==> src/rtl/btn_event_frontend.sv <==
// rtl/btn_event_frontend.sv - debounced 8-button front end with press-event FIFO
module btn_event_frontend #(
   parameter int DB_CYCLES  = 16,
   parameter int CNT_W      = 5,
   parameter int FIFO_DEPTH = 4
) (
   input  logic       clk,
   input  logic       rst,
   input  logic [7:0] btn,
   input  logic       enable,
   input  logic       ev_ready,
   input  logic       clear_overflow,
   output logic [7:0] btn_level,
   output logic [7:0] press_pulse,
   output logic       ev_valid,
   output logic [2:0] ev_idx,
   output logic [7:0] ev_stamp,
   output logic       ev_overflow
);

   localparam int PTR_W = $clog2(FIFO_DEPTH);
   localparam int CW    = PTR_W + 1;
   localparam logic [CNT_W-1:0] CNT_LAST = CNT_W'(DB_CYCLES - 1);

   logic [7:0]       sync1, btn_s;
   logic [CNT_W-1:0] cnt [8];
   logic [7:0]       toggle, rise;

   logic [7:0]       pending, push_mask, new_press, ovf_hit;
   logic [2:0]       push_idx;
   logic [7:0]       stamp;
   logic             fifo_full, push, pop;
   logic [CW-1:0]    count;
   logic [PTR_W-1:0] wr_ptr, rd_ptr;
   logic [2:0]       mem_idx   [FIFO_DEPTH];
   logic [7:0]       mem_stamp [FIFO_DEPTH];

   always_comb begin
      toggle = '0;
      for (int i = 0; i < 8; i++)
         toggle[i] = (btn_s[i] != btn_level[i]) && (cnt[i] == CNT_LAST);
      rise = toggle & ~btn_level;
   end

   always_ff @(posedge clk) begin
      if (rst) begin
         sync1       <= '0;
         btn_s       <= '0;
         btn_level   <= '0;
         press_pulse <= '0;
         for (int i = 0; i < 8; i++)
            cnt[i] <= '0;
      end else begin
         sync1       <= btn;
         btn_s       <= sync1;
         btn_level   <= btn_level ^ toggle;
         press_pulse <= rise;
         for (int i = 0; i < 8; i++) begin
            if (btn_s[i] == btn_level[i] || toggle[i])
               cnt[i] <= '0;
            else
               cnt[i] <= cnt[i] + CNT_W'(1);
         end
      end
   end

   // Lowest pending index wins; a pop in the same cycle frees the slot for a full FIFO.
   always_comb begin
      pop       = ev_valid && ev_ready;
      fifo_full = (count == CW'(FIFO_DEPTH));
      push      = (pending != 8'd0) && (!fifo_full || pop);
      push_idx  = 3'd0;
      for (int i = 7; i >= 0; i--)
         if (pending[i]) push_idx = 3'(i);
      push_mask = push ? (8'b1 << push_idx) : 8'b0;
      new_press = rise & {8{enable}};
      ovf_hit   = new_press & pending & ~push_mask;
   end

   always_ff @(posedge clk) begin
      if (rst) begin
         pending     <= '0;
         ev_overflow <= 1'b0;
         stamp       <= '0;
         wr_ptr      <= '0;
         rd_ptr      <= '0;
         count       <= '0;
      end else begin
         stamp   <= stamp + 8'd1;
         pending <= (pending & ~push_mask) | new_press;
         if (ovf_hit != 8'd0)
            ev_overflow <= 1'b1;
         else if (clear_overflow)
            ev_overflow <= 1'b0;
         if (push)
            wr_ptr <= wr_ptr + PTR_W'(1);
         if (pop)
            rd_ptr <= rd_ptr + PTR_W'(1);
         case ({push, pop})
            2'b10:   count <= count + CW'(1);
            2'b01:   count <= count - CW'(1);
            default: count <= count;
         endcase
      end
   end

   always_ff @(posedge clk) begin
      if (push) begin
         mem_idx[wr_ptr]   <= push_idx;
         mem_stamp[wr_ptr] <= stamp;
      end
   end

   assign ev_valid = (count != '0);
   assign ev_idx   = mem_idx[rd_ptr];
   assign ev_stamp = mem_stamp[rd_ptr];

endmodule

==> config.mk <==
export PLATFORM = ihp-sg13g2
export DESIGN_NAME = btn_event_frontend
export DESIGN_NICKNAME = d
export VERILOG_FILES = /design/src/rtl/btn_event_frontend.sv
export SDC_FILE = /design/constraint.sdc
export NUM_CORES = 1
export LEC_CHECK = 0
export BUFFER_PORTS_ARGS = -buffer_cell sg13g2_buf_2
export CAP_MARGIN = 5
export CORE_MARGIN = 35
export CORE_UTILIZATION = 46
export CTS_CLUSTER_SIZE = 8
export DETAILED_ROUTE_END_ITERATION = 12
export PLACE_DENSITY = 0.7
export SLEW_MARGIN = 20
export SYNTH_ARGS = -nofsm -noshare
export SYNTH_HDL_FRONTEND = slang
export SYNTH_SLANG_ARGS = --single-unit
==> constraint.sdc <==
create_clock -name clk -period 1.8 [get_ports clk]
set_clock_uncertainty 0.2 [all_clocks]
set_input_delay 0.36 -clock clk [delete_from_list [all_inputs] [get_ports clk]]
set_output_delay 0.36 -clock clk [all_outputs]
set_load 0.005 [all_outputs]
# Word level (Yosys, flattened, before mapping)
# Memory sizes are Yosys's and may differ from the RTL's. A register that Yosys moved wholly into a read port is not among the register bits.
# Index checks and enable logic that the tools add are counted.
totals:
  inputBits: 13
  output_inout_bits: 29
  memories: 3
  ff_bits: 56
  word_cells: 188
  ram_bits: 84
classes:
  muxes: 84
  n_reduce_logical: 25
  n_bitwise: 25
  shifts: 1
  n_eq_ne: 27
  add_sub_neg: 13
memory_table:
  columns: ["name", "depth", "width", "rd", "rd_clocked_by_memory_dff", "write_ports", "line", "source"]
  rows:
  - ["cnt", 8, 5, 8, 0, 8, "26", "logic [CNT_W-1:0] cnt [8];"]
  - ["mem_stamp", 4, 8, 1, 1, 1, "36", "logic [7:0] mem_stamp [FIFO_DEPTH];"]
  - ["mem_idx", 4, 3, 1, 1, 1, "35", "logic [2:0] mem_idx [FIFO_DEPTH];"]
ops:
  columns: ["operator", "n"]
  rows:
  - ["5-bit 2-to-1 mux", 16]
  - ["1-bit 2-to-1 mux", 54]
  - ["5-bit by 1-bit adder with 5-bit output (second input constant)", 8]
  - ["8-bit bitwise AND", 5]
  - ["5-bit by 4-bit equality test with 1-bit output (second input constant)", 8]
  - ["3-bit 2-to-1 mux", 8]
  - ["8-bit NOT", 2]
  - ["1-bit bitwise OR", 16]
  - ["8-bit nonzero test", 2]
  - ["1-bit logical AND", 10]
  - ["1-bit logical OR", 9]
  - ["8-bit by 1-bit adder with 8-bit output (second input constant)", 1]
  - ["1-bit equality test", 8]
  - ["2-bit 2-to-1 mux", 4]
  - ["8-bit 2-to-1 mux", 1]
  - ["1-bit inequality test", 8]
  - ["8-bit bitwise OR", 1]
  - ["1-bit by 3-bit << shifter with 8-bit output (first input constant)", 1]
  - ["8-bit bitwise XOR", 1]
  - ["3-bit case mux with 2 select lines", 1]
  - ["2-bit by 1-bit adder with 2-bit output (second input constant)", 2]
  - ["2-bit nonzero test", 2]
  - ["3-bit by 1-bit adder with 3-bit output (second input constant)", 1]
  - ["3-bit equality test (second input constant)", 1]
  - ["5 further kinds", 5]

# Depth between registers and ports, before layout
# Gate-level depths: netlist (run 1).
depth:
  word_depth: 14
  ltp_mapped: 9
  depth_no_buf: 6

# Worst setup path after synthesis (run 1)
# No wires, ideal clock.
synth_timing:
  kind: "input port to flip-flop"
  from: "in ev_ready"
  to: "mem mem_stamp[2][0]"
  setup_slack_ns: 0.309
  path_stages: 7
  setup_time_ns: 0.122
  t_required_ns: 1.478
  arrival_ns: 1.169
  path_buffers: 2
  path_cell_list: "nand2b_1 -> nor2_1 -> nand2b_2 -> or3_1 -> buf_8 -> buf_8 -> mux2_1"
synth_between:
  elab_chain_len: 5
synth_lines:
  columns: ["element", "line", "source"]
  rows:
  - ["start: declaration", "11", "input logic ev_ready,"]
  - ["1-bit logical AND", "69", "pop = ev_valid && ev_ready;"]
  - ["1-bit logical OR", "71", "push = (pending != 8'd0) && (!fifo_full || pop);"]
  - ["1-bit logical AND", "71", null]
  - ["1-bit 2-to-1 mux", "108", "if (push) begin"]
  - ["1-bit 2-to-1 mux (implied by the code)", "110", "mem_stamp[wr_ptr] <= stamp;"]
  - ["end: declaration", "36", null]
# No other way between the ends.

==> key figures, run 1 <==
Outcome
  – Outcome: finished with violations
  – Violated checks: max-fanout violations

Timing
  – Worst slew margin: between 80% and 90%
  – Setup TNS: 0 ns
  – Hold Vio Cnt, Final: 0
  – Final critical-path share of the clock period: 95.49%
  – Max-fanout violation count: 1
  – RSZ-0062 raised after global routing: no
  – Final setup vio count: 0
  – Fin. max-slew vios: 0
  – Min Tclk post-route: 1.719 ns
  – Fmax: 0.5818 GHz
  – Worst slew pin tran: 0.2962 ns
  – Hold WS: 0.02596 ns

Routing
  – ANT nets after route: 0
  – Drt first pass iters: 4
  – Vias: 4,100
  – Total wire length: 17,560 um
  – Wirelength per Cell: 22.06 um
  – Post-route DRC violation count: 0
  – Via density per instance: 5.151
  – Starting DRT DRC Count: roughly 150

Setup path
  – Data arrival time of the critical path: 1.16 ns
  – Critical path's largest stage delay: approximately 0.26 ns
  – Slowest CP cell: dfrbpq_2
  – Startpoint Class: register
  – CP Capture Type: primary output
  – Critical-path cell list: buf_4, mux4_1, buf_2
  – Crit path max fanout: 7
  – Crit path required time: between 1 and 1.5 ns
  – Crit Path Category: register to primary output

Logic synthesis
  – Yosys reg bits: around 140
  – Primary FF master, synth: dfrbpq_1
  – Dominant cell type by area after synthesis: dfrbpq_1
  – Syn Std Cell Area: 0.01148 mm2
  – Ys Warns: 1
  – Syn Inst Count: 541
  – Synth Area per Inst: around 21 um2
  – Synth area leaders: dfrbpq_1 61%, mux2_1 5.4%, nor2_1 4.7%
  – Post-synthesis sequential area ratio: 60.62%
  – Post-synth top area share: between 60% and 70%
  – Distinct cell type count after synthesis: 33

Floorplan
  – I/O Pins: 42
  – Die height: about 230 um
  – DIE AREA: 0.05196 mm2
  – Initial Util: 47.03%
  – Tap cell count: 0
  – Die span in x: approximately 230 um
  – Cell Rows: 41
  – Core area: about 0.024 mm2

Pwr
  – Seq pwr share: 52.5%
  – Cell-internal power: 0.007056 W
  – Clk pwr share: 45.7%
  – Switching power: roughly 0.0012 W
  – Pwr Density: 574.7 mW/mm2
  – Combinational share of power: 1.8%
  – LEAKAGE: approximately 720 nW
  – Sw frac: 14.86%
  – Max VDD drop: ~2900 uV

Finish
  – Layout Utilization: about three fifths
  – Final Cell Area: 0.01442 mm2
  – Area growth from synthesis to layout: 25.68%
  – Final nets: between 700 and 800
  – Most frequent cells in the layout: 142 x tiehi, 141 x dfrbpq_1, 75 x nor2_1
  – Share of cells above drive strength 1: 12.69%
  – Commonest non-fill, non-tap cell in the layout: tiehi
  – Ant diodes: 0

Placed design
  – Final Wtd Congestion: 0.4971
  – Port bufs: 41
  – Cell area after placement: about 0.013 mm2
  – HPWL after DPL: 13,050 um

Clocking
  – Post-CTS setup buffers: 0
  – Cts bufs inserted: 49
  – Clock Latency Late Sink: ~0.37 ns
  – CTS Buffer Depth: 3
  – CTS tree: done
  – H-tree depth: 5
  – Clock sinks: 142
  – Clock Root Buffer: buf_8
  – Worst-path clk slew: roughly 0.020 ns

Worst hold path
  – Hold WC Path Type: input pin to register

Global routing
  – Total grt overflow: 0
  – Number of global-route vias before repair: between 4,000 and 5,000
  – Initial antenna violation count: 0
  – Largest net degree at the start of global routing: 17
  – Gr usage total: under 10%
  – First-pass GRT wire length: 27,810 um

Flow run
  – # Max-Cap Violations: 0
## through the flow
stage                     power (W)  setup slack [ns]  std cells
after floorplan            0.004477            0.3088        682
after global placement     0.004518            0.2022        724
after detailed placement   0.004523            0.1657        724
after CTS                  0.008340           0.04498        796
after global routing       0.008526           0.01708        796
final                      0.008288           0.08117        796
## Yosys cell counts, types with 7 or more instances
cell and count:
dfrbpq_1 142, nor2_1 75, nand2_1 39, mux2_1 34, o21ai_1 29, xor2_1 26, nor2b_1 25, nand2b_1 18
a21oi_1 17, buf_1 15, nand3_1 13, nand4_1 13, xnor2_1 13, inv_1 12, mux4_1 11, nor3_1 8
buf_4 7
## repair_timing
item | 4_1_cts | 5_1_grt
hold buffers | 9 | 0
endpoints found under the setup margin | 7 | 0
hold endpoints to repair | 10 | 0
resized for setup | 1 | 0
## sequential cells by signal, indices dropped and copies added (netlist names), named ones only
register / flops
rd_ptr: 2
ev_overflow: 1
btn_s: 8
cnt: 40
pending: 8
wr_ptr: 2
mem_stamp: 32
count: 3
btn_level: 8
sync1: 8
mem_idx: 12
press_pulse: 8
stamp: 8
## cell type report
class / instances / area, um2
clock buffers: 49 / 1504
repair buffers: 81 / 769.3
clock inverters: 14 / 76.20
fillers: 1221 / 9977
multi-input cells: 356 / 4019
tie cells: 142 / 1031
flip-flops and latches: 142 / 6958
inverters: 12 / 65.32
## final timing paths
kind	startpoint	end	slack, ns	depth (start not counted)
hold / removal	enable	pending[5]$_SDFF_PP0_	0.03	3
setup / recovery	register	ev_stamp[3]	0.08	3
hold reg to reg	sync1[6]$_SDFF_PP0_	btn_s[6]$_SDFF_PP0_	0.06	1
setup reg to reg	count[0]$_SDFFE_PP0P_	mem_stamp[3][2]$_DFFE_PP_	0.25	6
## power by group through the flow
| stage | clock [W] | sequential [W] | combinational, W |
|---|---|---|---|
| final | 0.00378 | 0.00435 | 0.000152 |
| after global routing | 0.00400 | 0.00435 | 0.000172 |
| after CTS | 0.00384 | 0.00435 | 0.000149 |
| after detailed placement | 0 | 0.00439 | 0.000137 |
| after global placement | 0 | 0.00438 | 0.000134 |
| after floorplan | 0 | 0.00437 | 0.000104 |
## per-layer routing
metal	vias to the layer above	wire (um)	global-route usage, %
Metal3	42	7625	7.463
Metal2	1745	9821	11.38
Metal5	-	0	0
Metal4	0	110	0
Metal1	2313	-	-
## cells by family (layout without fill, tap and decap cells)
logic type             count (synthesis)  in the layout  share of synthesized area (%)
AND/OR/NAND/NOR                      212            212                          15.60
AO/OA/AOI/OAI                         55             55                          4.584
other                                  1            142                        0.06324
flip-flops                           142            142                          60.62
XOR/XNOR                              39             39                          4.933
multiplexers                          50             50                          9.897
buffers and inverters                 42            156                          4.300
## worst max-delay path, delay by kind of cell, from the launching register on
kind,cells,cell delay [ns]
multiplexers,1,0.25
buffers and inverters,2,0.28
flip-flops,1,0.26
Power figures use the tool's default switching activity.
==> inputs of run 2 (changes only) <==
--- a/config.mk
+++ b/config.mk
@@ -8,10 +8,10 @@
 export BUFFER_PORTS_ARGS = -buffer_cell sg13g2_buf_2
 export CAP_MARGIN = 5
 export CORE_MARGIN = 35
-export CORE_UTILIZATION = 46
+export CORE_UTILIZATION = 59
 export CTS_CLUSTER_SIZE = 8
 export DETAILED_ROUTE_END_ITERATION = 12
-export PLACE_DENSITY = 0.7
+export PLACE_DENSITY = 0.85
 export SLEW_MARGIN = 20
 export SYNTH_ARGS = -nofsm -noshare
 export SYNTH_HDL_FRONTEND = slang
==> key figures, run 2 (synthesized netlist as in run 1, its figures left out) <==
Outcome
  – Outcome: finished with violations
  – Violated checks: max-fanout violations

Setup path
  – Crit path required time: 1.24 ns (about the same)
  – Critical path's largest stage delay: 0.27 ns (about the same)
  – Startpoint Class: register
  – Crit Path Category: register to primary output
  – Crit-path leading delay family: buffers and inverters
  – WP buf/inv: 2 (unchanged)
  – Slowest CP cell: dfrbpq_2
  – Crit path max fanout: 6 (-1)
  – Critical-path cell list: buf_4, mux4_1, buf_2
  – CP Capture Type: primary output
  – Data arrival time of the critical path: 1.17 ns (about the same)

Routing
  – Via density per instance: 5.517 (+7.1%)
  – Post-route DRC violation count: 0 (unchanged)
  – Total wire length: 18,890 um (+7.6%)
  – Drt first pass iters: 4 (unchanged)
  – Wirelength per Cell: 23.70 um (+7.5%)
  – Vias: 4,397 (+7.2%)
  – Starting DRT DRC Count: 196 (+33%)
  – ANT nets after route: 0 (unchanged)

Timing
  – Worst slew margin: 89.44% (+1.3 points)
  – RSZ-0062 raised after global routing: no
  – Min Tclk post-route: 1.726 ns (+0.007573 ns)
  – Fin. max-slew vios: 0 (unchanged)
  – Final setup vio count: 0 (unchanged)
  – Fmax: 0.5792 GHz (-0.44%)
  – Hold WS: 0.05698 ns (+0.03102 ns)
  – Final worst slack: 0.07359 ns (-0.007573 ns)
  – Setup TNS: 0 ns (unchanged)
  – Max-fanout violation count: 1 (unchanged)
  – Final critical-path share of the clock period: 95.91% (+0.42 points)
  – Hold Vio Cnt, Final: 0 (unchanged)
  – Worst slew pin tran: 0.2647 ns (-0.03149 ns)

Placed design
  – HPWL after DPL: 13,640 um (+4.5%)
  – Final Wtd Congestion: 0.5070 (+2.0%)
  – Port bufs: 41 (unchanged)
  – Place WS: 0.1999 ns (+0.03417 ns)
  – Cells after DPL: 725 (+0.14%)

Global routing
  – First-pass GRT wire length: 29,910 um (+7.5%)
  – Initial antenna violation count: 0 (unchanged)
  – Largest net degree at the start of global routing: 17 (unchanged)
  – Total grt overflow: 0 (unchanged)
  – Number of global-route vias before repair: 4,530 (+3.6%)
  – Gr usage total: 5.711% (+1.1 points)

Pwr
  – LEAKAGE: 395.2 nW (-45%)
  – Pwr Density: 574.0 mW/mm2 (-0.12%)
  – Max VDD drop: 4224 uV (+44%)
  – Total power: 0.008282 W (about the same)

Finish
  – Final nets: 798 (+0.13%)
  – Most frequent cells in the layout: 142 x tiehi, 141 x dfrbpq_1, 75 x nor2_1
  – Share of cells above drive strength 1: 12.67% (-0.016 points)
  – Ant diodes: 0 (unchanged)
  – Largest registers: cnt (40), mem_stamp (32), mem_idx (12)
  – FILL cells: 704 (-42%)
  – Commonest non-fill, non-tap cell in the layout: tiehi
  – FF/Latch Area: 0.006958 mm2 (unchanged)
  – Final cell count without fillers: 797 (+0.13%)
  – Largest Register: cnt
  – Area growth from synthesis to layout: 25.74% (about the same)
  – Max FFs per register: 40 (unchanged)
  – Multi-input gate area: 0.004019 mm2 (unchanged)

Clocking
  – CTS Buffer Depth: 3 (unchanged)
  – Cts bufs inserted: 49 (unchanged)
  – Clock Root Buffer: buf_8
  – Clock Latency Late Sink: 0.36 ns (about the same)
  – H-tree depth: 5 (unchanged)
  – CTS tree: done
  – Post-CTS setup buffers: 0 (unchanged)
  – Worst-path clk slew: 0.03 ns (about the same)
  – Clock sinks: 142 (unchanged)

Floorplan
  – Tap cell count: 0 (unchanged)
  – Core area: 0.01894 mm2 (-22%)
  – Die height: 209.5 um (-8.1%)
  – Die span in x: 209.5 um (-8.1%)
  – Initial Util: 60.58% (+14 points)
  – I/O Pins: 42 (unchanged)
  – DIE AREA: 0.04388 mm2 (-16%)
  – Cell Rows: 36 (-12%)

Worst hold path
  – Hold WC Path Type: register to register

Flow run
  – # Max-Cap Violations: 0 (unchanged)
==> run 2: cell count changes in the layout (fill, tap and decap cells not counted) <==
cell and delta:
buf_1 +1
==> run 2: metrics by stage <==
step | utilization (%) | area (um2)
global placement | 67.04 | 12700
finish | 76.18 | 14430
global route | 76.18 | 14430
detailed placement | 67.04 | 12700
floorplan | - | 12500
CTS | 76.17 | 14430
==> run 2: worst reg2reg max path, stage delays in order, from the launching register on <==
cell	delay [ns]
dfrbpq_1	0.23
or2_1	0.18
nor2_1	0.09
nand2b_2	0.14
nor3_1	0.15
buf_1	0.23
mux2_1	0.21
==> run 2: report_power, final <==
group | switching [W] | internal, W | total, W
combinational | 0.0000830 | 0.0000723 | 0.000155
clock | 0.00112 | 0.00265 | 0.00377
sequential | 0.0000235 | 0.00433 | 0.00435
total | 0.00123 | 0.00705 | 0.00828
==> run 2: routing by layer <==
layer | global-route usage [%] | wire, um | vias up
Metal1 | - | - | 2313
Metal2 | 15.54 | 11190 | 1970
Metal3 | 8.097 | 7248 | 106
Metal4 | 0 | 434 | 8
Metal5 | 0 | 15 | -
==> run 2: path summary, 6_finish.rpt <==
path	start	endpoint	slack [ns]	cells past startpoint
worst min register to register	sync1[0]$_SDFF_PP0_	btn_s[0]$_SDFF_PP0_	0.06	1
worst max-delay path	register	ev_stamp[2]	0.07	3
worst min-delay path	sync1[0]$_SDFF_PP0_	btn_s[0]$_SDFF_PP0_	0.06	1
worst max register to register	count[0]$_SDFFE_PP0P_	mem_stamp[0][6]$_DFFE_PP_	0.24	6
==> run 2: final cells by class <==
cell class                      instances  area share [%]
Inverter                               12          0.4527
Timing Repair Buffer                   82           5.382
Clock inverter                         14          0.5281
Multi-Input combinational cell        356           27.85
Sequential cell                       142           48.22
Tie cell                              142           7.142
Clock buffer                           49           10.42
==> run 2: repair_timing <==
item / CTS / global route
hold buffers: 9 / 0
hold endpoints to repair: 9 / 0
setup endpoints to repair: 6 / 2
gates resized for setup: 1 / 1
